==> config.mk <==
export PLATFORM = ihp-sg13g2
export DESIGN_NAME = hovalaag_run_ctrl
export DESIGN_NICKNAME = d
export VERILOG_FILES = /design/src/rtl/hovalaag_ctrl_pkg.sv /design/src/rtl/hovalaag_in_fifo.sv /design/src/rtl/hovalaag_run_ctrl.sv
export SDC_FILE = /design/constraint.sdc
export NUM_CORES = 1
export LEC_CHECK = 0
export BUFFER_PORTS_ARGS = -buffer_cell sg13g2_buf_2
export CORE_MARGIN = 20
export CORE_UTILIZATION = 56
export CTS_BUF_LIST = sg13g2_buf_4 sg13g2_buf_8 sg13g2_buf_16
export DETAILED_ROUTE_END_ITERATION = 8
export PLACE_DENSITY_LB_ADDON = 0.1
export SLEW_MARGIN = 0
export SYNTH_ARGS = -nofsm -noshare
export SYNTH_HDL_FRONTEND = slang
export SYNTH_SLANG_ARGS = --single-unit
==> constraint.sdc <==
create_clock -name clk -period 3.8 [get_ports clk]
set_input_delay 0.19 -clock clk [delete_from_list [all_inputs] [get_ports clk]]
set_output_delay 0.19 -clock clk [all_outputs]
set_load 0.03 [all_outputs]
==> src/rtl/hovalaag_ctrl_pkg.sv <==
// ----------------------------------------------------------------------------
// hovalaag_ctrl_pkg
// Shared types and constants for the Hovalaag run controller:
//   - DATA_W     : width of the core's IN/OUT data words
//   - run_state_t: controller states (IDLE, RESET, RUN, DONE)
//   - status_t   : end-of-run status codes reported on the status port
//   - sat_inc8   : saturating 8-bit increment used for the output counter
// ----------------------------------------------------------------------------
package hovalaag_ctrl_pkg;

    localparam int DATA_W = 12;

    typedef enum logic [1:0] {
        S_IDLE  = 2'd0,
        S_RESET = 2'd1,
        S_RUN   = 2'd2,
        S_DONE  = 2'd3
    } run_state_t;

    typedef enum logic [1:0] {
        ST_OK        = 2'b00,
        ST_TIMEOUT   = 2'b01,
        ST_UNDERFLOW = 2'b10,
        ST_ABORT     = 2'b11
    } status_t;

    function automatic logic [7:0] sat_inc8(input logic [7:0] v);
        return (v == 8'hFF) ? v : v + 8'd1;
    endfunction

endpackage

==> src/rtl/hovalaag_in_fifo.sv <==
// ----------------------------------------------------------------------------
// hovalaag_in_fifo
// Small input-vector FIFO feeding one core input port.
//   clk, rst     : clock, synchronous active-high reset (flushes pointers)
//   wr_en/wr_data: push; dropped when full, even if a pop happens together
//   pop          : consume head; ignored when empty
//   head         : current head word straight from storage, 0 when empty
//   empty/full   : occupancy flags (full means count == DEPTH)
// ----------------------------------------------------------------------------
module hovalaag_in_fifo
    import hovalaag_ctrl_pkg::*;
#(
    parameter int DEPTH = 8
) (
    input  logic              clk,
    input  logic              rst,
    input  logic              wr_en,
    input  logic [DATA_W-1:0] wr_data,
    input  logic              pop,
    output logic [DATA_W-1:0] head,
    output logic              empty,
    output logic              full
);

    localparam int AW = (DEPTH > 1) ? $clog2(DEPTH) : 1;
    localparam int CW = $clog2(DEPTH + 1);

    logic [DATA_W-1:0] mem_q [DEPTH];

    logic [AW-1:0] wr_ptr_q, wr_ptr_d;
    logic [AW-1:0] rd_ptr_q, rd_ptr_d;
    logic [CW-1:0] count_q, count_d;
    logic          wr_ok;
    logic          pop_ok;

    assign full   = (count_q == CW'(DEPTH));
    assign empty  = (count_q == '0);
    // Fullness is judged before this cycle's pop, so a write at full is lost.
    assign wr_ok  = wr_en & ~full;
    assign pop_ok = pop & ~empty;

    // Head is read combinationally so the core sees it in the same cycle.
    assign head = empty ? '0 : mem_q[rd_ptr_q];

    always_comb begin
        wr_ptr_d = wr_ptr_q;
        rd_ptr_d = rd_ptr_q;
        count_d  = count_q;
        if (wr_ok) begin
            wr_ptr_d = wr_ptr_q + AW'(1);
        end
        if (pop_ok) begin
            rd_ptr_d = rd_ptr_q + AW'(1);
        end
        case ({wr_ok, pop_ok})
            2'b10:   count_d = count_q + CW'(1);
            2'b01:   count_d = count_q - CW'(1);
            default: count_d = count_q;
        endcase
    end

    always_ff @(posedge clk) begin
        if (rst) begin
            wr_ptr_q <= '0;
            rd_ptr_q <= '0;
            count_q  <= '0;
        end else begin
            wr_ptr_q <= wr_ptr_d;
            rd_ptr_q <= rd_ptr_d;
            count_q  <= count_d;
        end
    end

    // Storage needs no reset: stale words are hidden by the empty flag.
    always_ff @(posedge clk) begin
        if (wr_ok) begin
            mem_q[wr_ptr_q] <= wr_data;
        end
    end

endmodule

==> src/rtl/hovalaag_run_ctrl.sv <==
// ----------------------------------------------------------------------------
// hovalaag_run_ctrl
// Run controller and I/O harness for the Hovalaag CPU core.
//   clk, rst            : clock, synchronous active-high reset
//   start, abort        : begin a run (from IDLE/DONE) / terminate a run
//   out_target          : outputs expected for success (0 = no target)
//   cycle_limit         : maximum number of RUN cycles
//   inN_wr_*, inN_full  : input-vector FIFO write side for IN1/IN2
//   cpu_rst             : core reset, low only while in RUN
//   cpu_INN, cpu_INN_adv: FIFO heads to the core / core consumed a word
//   cpu_OUT*            : core output word, strobe and channel select
//   out_data/sel/valid  : accepted outputs, one cycle after acceptance
//   busy, done, status  : run progress and end reason
//   cycles, out_count   : RUN cycles and accepted outputs of current/last run
// ----------------------------------------------------------------------------
module hovalaag_run_ctrl
    import hovalaag_ctrl_pkg::*;
#(
    parameter int DEPTH = 8,
    parameter int CYC_W = 16
) (
    input  logic              clk,
    input  logic              rst,
    input  logic              start,
    input  logic              abort,
    input  logic [7:0]        out_target,
    input  logic [CYC_W-1:0]  cycle_limit,
    input  logic [DATA_W-1:0] in1_wr_data,
    input  logic              in1_wr_en,
    output logic              in1_full,
    input  logic [DATA_W-1:0] in2_wr_data,
    input  logic              in2_wr_en,
    output logic              in2_full,
    output logic              cpu_rst,
    output logic [DATA_W-1:0] cpu_IN1,
    output logic [DATA_W-1:0] cpu_IN2,
    input  logic              cpu_IN1_adv,
    input  logic              cpu_IN2_adv,
    input  logic [DATA_W-1:0] cpu_OUT,
    input  logic              cpu_OUT_valid,
    input  logic              cpu_OUT_select,
    output logic [DATA_W-1:0] out_data,
    output logic              out_sel,
    output logic              out_valid,
    output logic              busy,
    output logic              done,
    output logic [1:0]        status,
    output logic [CYC_W-1:0]  cycles,
    output logic [7:0]        out_count
);

    // ------------------------------------------------------------------
    // Input FIFOs (index 0 = IN1, index 1 = IN2)
    // ------------------------------------------------------------------
    logic              fifo_wr_en   [2];
    logic [DATA_W-1:0] fifo_wr_data [2];
    logic              fifo_adv     [2];
    logic              fifo_pop     [2];
    logic [DATA_W-1:0] fifo_head    [2];
    logic              fifo_empty   [2];
    logic              fifo_full    [2];
    logic              in_run;

    run_state_t        state_q, state_d;
    status_t           status_q, status_d;
    logic [CYC_W-1:0]  cycles_q, cycles_d;
    logic [7:0]        out_count_q, out_count_d;
    logic              out_valid_q, out_valid_d;
    logic [DATA_W-1:0] out_data_q, out_data_d;
    logic              out_sel_q, out_sel_d;
    logic              cpu_rst_q, cpu_rst_d;
    logic              busy_q, busy_d;
    logic              done_q, done_d;

    assign in_run = (state_q == S_RUN);

    assign fifo_wr_en[0]   = in1_wr_en;
    assign fifo_wr_en[1]   = in2_wr_en;
    assign fifo_wr_data[0] = in1_wr_data;
    assign fifo_wr_data[1] = in2_wr_data;
    assign fifo_adv[0]     = cpu_IN1_adv;
    assign fifo_adv[1]     = cpu_IN2_adv;

    for (genvar gi = 0; gi < 2; gi++) begin : g_fifo
        // The core may only drain inputs while it is actually running.
        assign fifo_pop[gi] = in_run & fifo_adv[gi];

        hovalaag_in_fifo #(
            .DEPTH (DEPTH)
        ) u_fifo (
            .clk     (clk),
            .rst     (rst),
            .wr_en   (fifo_wr_en[gi]),
            .wr_data (fifo_wr_data[gi]),
            .pop     (fifo_pop[gi]),
            .head    (fifo_head[gi]),
            .empty   (fifo_empty[gi]),
            .full    (fifo_full[gi])
        );
    end

    assign cpu_IN1  = fifo_head[0];
    assign cpu_IN2  = fifo_head[1];
    assign in1_full = fifo_full[0];
    assign in2_full = fifo_full[1];

    // ------------------------------------------------------------------
    // Run control
    // ------------------------------------------------------------------
    logic             first_cycle;
    logic             accept;
    logic [8:0]       count_inc;
    logic             hit_target;
    logic             underflow;
    logic [CYC_W-1:0] cyc_inc;
    logic             timeout;

    always_comb begin
        // cycles is cleared in RESET, so zero in RUN marks the first cycle,
        // where cpu_OUT_valid still holds a value registered during reset.
        first_cycle = (cycles_q == '0);
        accept      = in_run & ~first_cycle & cpu_OUT_valid;
        count_inc   = {1'b0, out_count_q} + 9'd1;
        hit_target  = accept && (out_target != 8'd0) && (count_inc == {1'b0, out_target});
        underflow   = (cpu_IN1_adv & fifo_empty[0]) | (cpu_IN2_adv & fifo_empty[1]);
        cyc_inc     = cycles_q + CYC_W'(1);
        // A zero limit behaves as a limit of one cycle.
        timeout     = (cycle_limit == '0) || (cyc_inc == cycle_limit);

        state_d     = state_q;
        status_d    = status_q;
        cycles_d    = cycles_q;
        out_count_d = out_count_q;
        out_valid_d = accept;
        out_data_d  = out_data_q;
        out_sel_d   = out_sel_q;

        // Acceptance is independent of ending: an output on the final
        // cycle is still counted and forwarded.
        if (accept) begin
            out_data_d  = cpu_OUT;
            out_sel_d   = cpu_OUT_select;
            out_count_d = sat_inc8(out_count_q);
        end

        case (state_q)
            S_IDLE: begin
                if (start) begin
                    state_d = S_RESET;
                end
            end
            S_RESET: begin
                cycles_d    = '0;
                out_count_d = '0;
                status_d    = ST_OK;
                if (abort) begin
                    state_d  = S_DONE;
                    status_d = ST_ABORT;
                end else begin
                    state_d = S_RUN;
                end
            end
            S_RUN: begin
                cycles_d = cyc_inc;
                if (abort) begin
                    state_d  = S_DONE;
                    status_d = ST_ABORT;
                end else if (hit_target) begin
                    state_d  = S_DONE;
                    status_d = ST_OK;
                end else if (underflow) begin
                    state_d  = S_DONE;
                    status_d = ST_UNDERFLOW;
                end else if (timeout) begin
                    state_d  = S_DONE;
                    status_d = ST_TIMEOUT;
                end
            end
            S_DONE: begin
                if (start) begin
                    state_d = S_RESET;
                end
            end
            default: state_d = S_IDLE;
        endcase

        // Decoded flags are registered from the next state so they line up
        // with the state register itself.
        cpu_rst_d = (state_d != S_RUN);
        busy_d    = (state_d == S_RESET) || (state_d == S_RUN);
        done_d    = (state_d == S_DONE);
    end

    always_ff @(posedge clk) begin
        if (rst) begin
            state_q     <= S_IDLE;
            status_q    <= ST_OK;
            cycles_q    <= '0;
            out_count_q <= '0;
            out_valid_q <= 1'b0;
            out_data_q  <= '0;
            out_sel_q   <= 1'b0;
            cpu_rst_q   <= 1'b1;
            busy_q      <= 1'b0;
            done_q      <= 1'b0;
        end else begin
            state_q     <= state_d;
            status_q    <= status_d;
            cycles_q    <= cycles_d;
            out_count_q <= out_count_d;
            out_valid_q <= out_valid_d;
            out_data_q  <= out_data_d;
            out_sel_q   <= out_sel_d;
            cpu_rst_q   <= cpu_rst_d;
            busy_q      <= busy_d;
            done_q      <= done_d;
        end
    end

    assign cpu_rst   = cpu_rst_q;
    assign busy      = busy_q;
    assign done      = done_q;
    assign status    = status_q;
    assign cycles    = cycles_q;
    assign out_count = out_count_q;
    assign out_valid = out_valid_q;
    assign out_data  = out_data_q;
    assign out_sel   = out_sel_q;

endmodule

After elaboration in Yosys (flattened, before gate mapping):

Memories as Yosys holds them, arrays and structs flattened. A register that Yosys moved wholly into a read port is not among the register bits.
Index checks and enable logic that the tools add are counted.

* add/sub/neg operators: 11
* bitwise logic cells: 17
* equal/unequal tests: 17
* multiplexer cells: 26
* reduce and logical (&&, ||, !) cells: 17

Operator list (count)
* 16-bit zero test: 2
* 16-bit case mux with 2 select lines: 1
* 12-bit 2-to-1 mux: 2
* 2-bit 2-to-1 mux: 10
* 16-bit by 1-bit adder with 16-bit output, second input constant: 1
* 16-bit equality test: 1
* 4-bit case mux with 2 select lines: 2
* 3-bit by 1-bit adder with 3-bit output, second input constant: 4
* 2-bit equality test, second input constant: 6
* 3-bit 2-to-1 mux: 4
* 1-bit bitwise AND: 10
* 8-bit by 1-bit adder with 9-bit output, second input constant: 1
* 9-bit by 8-bit equality test with 1-bit output: 1
* 4-bit by 1-bit adder with 4-bit output, second input constant: 2
* 8-bit by 1-bit adder with 8-bit output, second input constant: 1
* 2-bit by 1-bit equality test with 1-bit output, second input constant: 4
* 4-bit equality test, second input constant: 2
* 8-bit equality test, second input constant: 1
* 4-bit zero test: 2
* 8-bit nonzero test: 1
* 4-bit by 1-bit subtractor with 4-bit output, second input constant: 2
* 1-bit inverter: 6
* 2-bit case mux with 3 select lines: 1
* 2-bit nonzero test: 3
* 10 further kinds: 18

* register bits after elaboration: 65
* input bits: 70
* output and inout bits: 69
* bits in writable memories: 192
* word-level logic and storage cells: 106
* memories kept: 2

Memory list
* g_fifo[0].u_fifo.mem_q: words 8, bits a word 12, rd ports 1, clocked after Yosys merged registers in 1, write ports 1, RTL line hovalaag_in_fifo.sv:28 `logic [DATA_W-1:0] mem_q [DEPTH];`
* g_fifo[1].u_fifo.mem_q: words 8, bits a word 12, rd ports 1, clocked after Yosys merged registers in 1, write ports 1, RTL line hovalaag_in_fifo.sv:28

Longest topological paths before layout:

* depth in word-level cells: 11
* depth in mapped cells: 11
* gate-level depth less buffers: 7

Cells and area by module:

Synthesis repeated with hierarchy kept, for this count alone.

* cells, all modules: 1145
* area total of the unflattened synthesis: 24870.5 µm²

Modules (own cells, without submodules)
* hovalaag_in_fifo: times used 2, cells an instance 364, sequential area each 5339.8 µm², area an instance 9499.7 µm²
* hovalaag_run_ctrl: times used 1, cells an instance 417, sequential area each 2204.5 µm², area an instance 5871.1 µm²

Worst setup path after synthesis:

OpenSTA, ideal clock, no wires.

* path kind: register to register
* start point: reg cycles_q[3] (netlist: cycles[3])
* end point: reg busy_q (netlist: busy)
* arrival: 1566 ps
* buffers on the path: 3
* library setup time: 122 ps
* clock period less this slack: 1688 ps
* required time: 3678 ps
* cell stages (with the launch flop): 11
* setup slack: 2112 ps
* path through: dfrbpq_1 > buf_16 > and4_1 > buf_8 > and4_1 > buf_1 > or4_2 > a221oi_1 > and4_2 > or4_1 > mux2_1

* cells in the longest elaborated chain, start to end: 11
* elaborated cells on any way between the ends: 17
* classes of those cells: add/sub (1); eq/ne (3); mux (5); bitwise (3); reduce/logical (5)

RTL lines
* start: declaration: RTL line hovalaag_run_ctrl.sv:66 `logic [CYC_W-1:0] cycles_q, cycles_d;`
* start signal: assignment: RTL line hovalaag_run_ctrl.sv:209 `cycles_q <= cycles_d;`
* branches (longest 6 deep; another with 16-bit by 1-bit adder with 16-bit output)
* 2-bit 2-to-1 mux (*): RTL line hovalaag_run_ctrl.sv:168 `end else if (hit_target) begin`
* 2-bit 2-to-1 mux (*): RTL line hovalaag_run_ctrl.sv:165 `if (abort) begin`
* 2-bit case mux with 3 select lines (*): RTL line hovalaag_run_ctrl.sv:146 `case (state_q)`
* 2-bit by 1-bit equality test with 1-bit output or 2-bit equality test (tied branches): RTL line hovalaag_run_ctrl.sv:190 `busy_d = (state_d == S_RESET) || (state_d == S_RUN);`
* 1-bit logical OR (*): RTL line hovalaag_run_ctrl.sv:190
* end signal: assignment: RTL line hovalaag_run_ctrl.sv:215 `busy_q <= busy_d;`
* end: declaration: RTL line hovalaag_run_ctrl.sv:72 `logic busy_q, busy_d;`

Every way passes the cells marked *.
A chain may end at the register's enable or synchronous reset.

==> metrics.md <==
| Metric | Value |
|---|---|
| Status | `finished clean` |
| Die area | `61970 µm²` |
| Core ar. | `42520 µm²` |
| Final setup fails | `0` |
| Drt wl/cell | `27.27 µm` |
| I/O pin cnt | `139` |
| Post-synthesis compound-gate area fraction | `4.808%` |
| Layout cell share with drive strength beyond 1 | `12.53%` |
| Register area share after synthesis | `52.70%` |
| # Taps | `0` |
| Final ANT Viol Nets | `0` |
| Cell count after synthesis | `1158` |
| Max-fanout violation count | `0` |
| Die Height | `248.9 µm` |
| Post-route DRC | `0` |
| First-pass GRT wire length | `66.28 mm` |
| Clk_skew | `5.804 ps` |
| Sum of negative setup slack | `0 ps` |
| Sink Count | `263` |
| Final Util | `67.94%` |
| Yosys warns | `1` |
| GRT Resource Usage Total | `9.052%` |
| P&R area growth vs syn | `18.16%` |
| Worst setup EP type | `output port` |
| Ys flop type | `dfrbpq_1` |
| Reg clk slew, reported paths | `30 ps` |
| Vias in the first global route | `9724` |
| Crit share post-route | `54.90%` |
| Initial antenna violation count | `0` |
| Simple-gate area share of the yosys netlist | `12.04%` |
| Congestion Overflow GR | `0` |
| Leakage | `1041 nW` |
| PnR Total Power | `7.637 mW` |
| Slew headroom | `75.01%` |
| Synthesized area per cell | `21.11 µm²` |
| GRT Max-Usage Layer | `Metal2` |
| CP max FO | `7` |
| Post-cts hold buffer count | `0` |
| Final hold vios | `0` |
| WL Metal2 | `21.82 mm` |
| Synth unique cells | `37` |
| Post-CTS sizing | `0` |
| DR vias/cell | `5.806` |
| Final Instance Area | `28890 µm²` |
| Slew of the pin with the lowest slew margin | `626.7 ps` |
| Initial Utilization | `57.50%` |
| Combinational family with the most area after synthesis | `multiplexers` |
| Metal4 wire len | `460 µm` |
| Clock Path Buffers | `3` |
| Metal2 usage | `21.28%` |
| Ant diodes | `0` |
| Max-cap viol count | `0` |
| GPL Wtd Cong | `0.5739` |
| Iter 0 DRT Violations | `370` |
| Number of buffers added on ports | `138` |
| Number of setup buffers added after CTS | `0` |
| Htree depth | `3` |
| GRT Metal3 Usage | `15.51%` |
| TritonRoute pass-1 iters | `4` |
| Multiplexer area fraction after synthesis | `22.32%` |
| Xor and xnor area share after synthesis | `2.315%` |
| CP Data Required Time | `3610 ps` |
| Critical path class | `flop to output port` |
| Routed wire length | `42.22 mm` |
| TritonCTS clock tree | `done` |
| Die W | `248.9 µm` |
| WP data arrival | `1900 ps` |
| Worst hold margin | `59.16 ps` |
| Nature of the critical path startpoint | `flop` |
| Post-DP HPWL | `31.99 mm` |
| Total Nets Final | `1612` |
| Post-placement cell area | `26860 µm²` |
| RSZ-0062 raised after global routing | `false` |
| Max Clk Rate | `479.3 MHz` |
| Worst min path class | `input pin to flop` |
| Largest net degree at the start of global routing | `9` |
| Clk Latency, worst-skew pair | `310 ps` |
| Syn Std Cell Area | `24450 µm²` |
| Metal3 WL | `19.94 mm` |
| CTS buffer count | `42` |
| Metal4 GRT Util | `0%` |
| Row count | `54` |
| Clock root cell | `buf_8` |
| Synth Register Bits | `263` |
| Post-route minimum period | `2086 ps` |
| Via count | `8988` |
| Slew Viols, Final | `0` |
| Pwr Density | `264.4 nW/µm²` |
| Peak VDD IR | `0.007319 V` |
[cells in the mapped netlist (2+ instances only)]
cell type,number,area (µm²)
dfrbpq_1,263,12880
mux2_1,200,3629
nand2_1,87,631.4
buf_1,81,587.9
a21oi_1,72,653.2
mux4_1,48,1829
nor2_1,46,333.8
nand2b_1,41,372.0
nand3_1,39,353.8
buf_2,33,299.4
o21ai_1,24,217.7
xnor2_1,24,348.4
inv_1,23,125.2
nand4_1,20,217.7
and2_1,18,163.3
nor3_1,18,163.3
nor4_1,17,185.1
nor2b_1,15,136.1
xor2_1,15,217.7
a21o_1,10,127.0
a221oi_1,10,145.2
buf_4,9,130.6
buf_8,9,212.3
nand3b_1,8,101.6
and3_1,6,76.20
and4_1,4,58.06
a22oi_1,3,32.55
or2_1,3,27.22
and4_2,2,32.66
inv_2,2,14.52
or4_1,2,29.03
[layout make-up]
cell class / count / area [µm²]
clock buffer: 49 / 2027
clock inverter: 1 / 5.443
fill: 1913 / 13630
inverter: 25 / 139.7
multi-input combinational: 736 / 10140
sequential: 263 / 12880
tie: 263 / 1909
timing repair buffer: 211 / 1782
[critical path, cell delays in order, from the launching register on]
cell      delay (ps)
dfrbpq_1         340
buf_1            340
buf_1            350
mux4_1           310
nand2b_1          50
a21oi_1           70
buf_2            130
[report_power, final]
group | switching [mW] | total [mW] | internal, mW
registers | 0.138 | 4.38 | 4.24
logic | 0.329 | 0.720 | 0.391
clock network | 0.841 | 2.54 | 1.70
[routing by layer]
| metal | part of all wire [%] | vias to the layer above |
|---|---|---|
| Metal3 | 47 | 86 |
| Metal5 | 0 | - |
| Metal1 | - | 4839 |
| Metal4 | 1.1 | 0 |
| Metal2 | 52 | 4063 |
[flip-flops by register name, summed over array words and instances, names as in the netlist, named ones only]
register                cells
g_fifo.u_fifo.mem_q       192
g_fifo.u_fifo.rd_ptr_q      6
out_count                   8
status                      2
busy                        1
out_data                   12
cpu_rst                     1
g_fifo.u_fifo.count_q       8
g_fifo.u_fifo.wr_ptr_q      6
out_valid                   1
done                        1
out_sel                     1
state_q                     2
cycles                     16
[path summary, 6_finish.rpt]
path              cells past startpoint                       end  slack, ps                      from
hold / removal                        3  out_data[2]$_SDFFE_PP0P_         60                cpu_OUT[2]
setup reg to reg                      8           busy$_SDFF_PP0_       1890    cycles[1]$_SDFFE_PP0P_
setup / recovery                      6               cpu_IN1[11]       1710                      flop
hold reg to reg                       2  out_data[9]$_SDFFE_PP0P_        300  out_data[9]$_SDFFE_PP0P_
[cell usage in the layout (no fill, tap or decap), types with 9 or more instances in the layout]
cell type,instances
dfrbpq_1,263
tiehi,263
mux2_1,200
buf_2,138
nand2_1,87
buf_1,73
a21oi_1,72
mux4_1,48
nor2_1,46
nand2b_1,41
buf_16,40
nand3_1,39
inv_1,24
o21ai_1,24
xnor2_1,24
nand4_1,20
nor3_1,18
and2_1,18
nor4_1,17
nor2b_1,15
xor2_1,15
a21o_1,10
a221oi_1,10
buf_8,9
[logic make-up after synthesis]
| logic type | after synthesis |
|---|---|
| AOI/OAI and AO/OA | 119 |
| xor gates and xnor gates | 39 |
| buffers and inverters | 158 |
| DFF | 263 |
| muxes | 248 |
| other | 1 |
| and+or+nand+nor | 330 |
[per-stage QoR]
| stage | cells | setup slack (ps) |
|---|---|---|
| after global routing | 1548 | 1589 |
| after detailed placement | 1498 | 1937 |
| after floorplan | 1420 | 2112 |
| after global placement | 1498 | 1982 |
| after CTS | 1548 | 1690 |
| final | 1548 | 1714 |
Power figures use the tool's default switching activity.
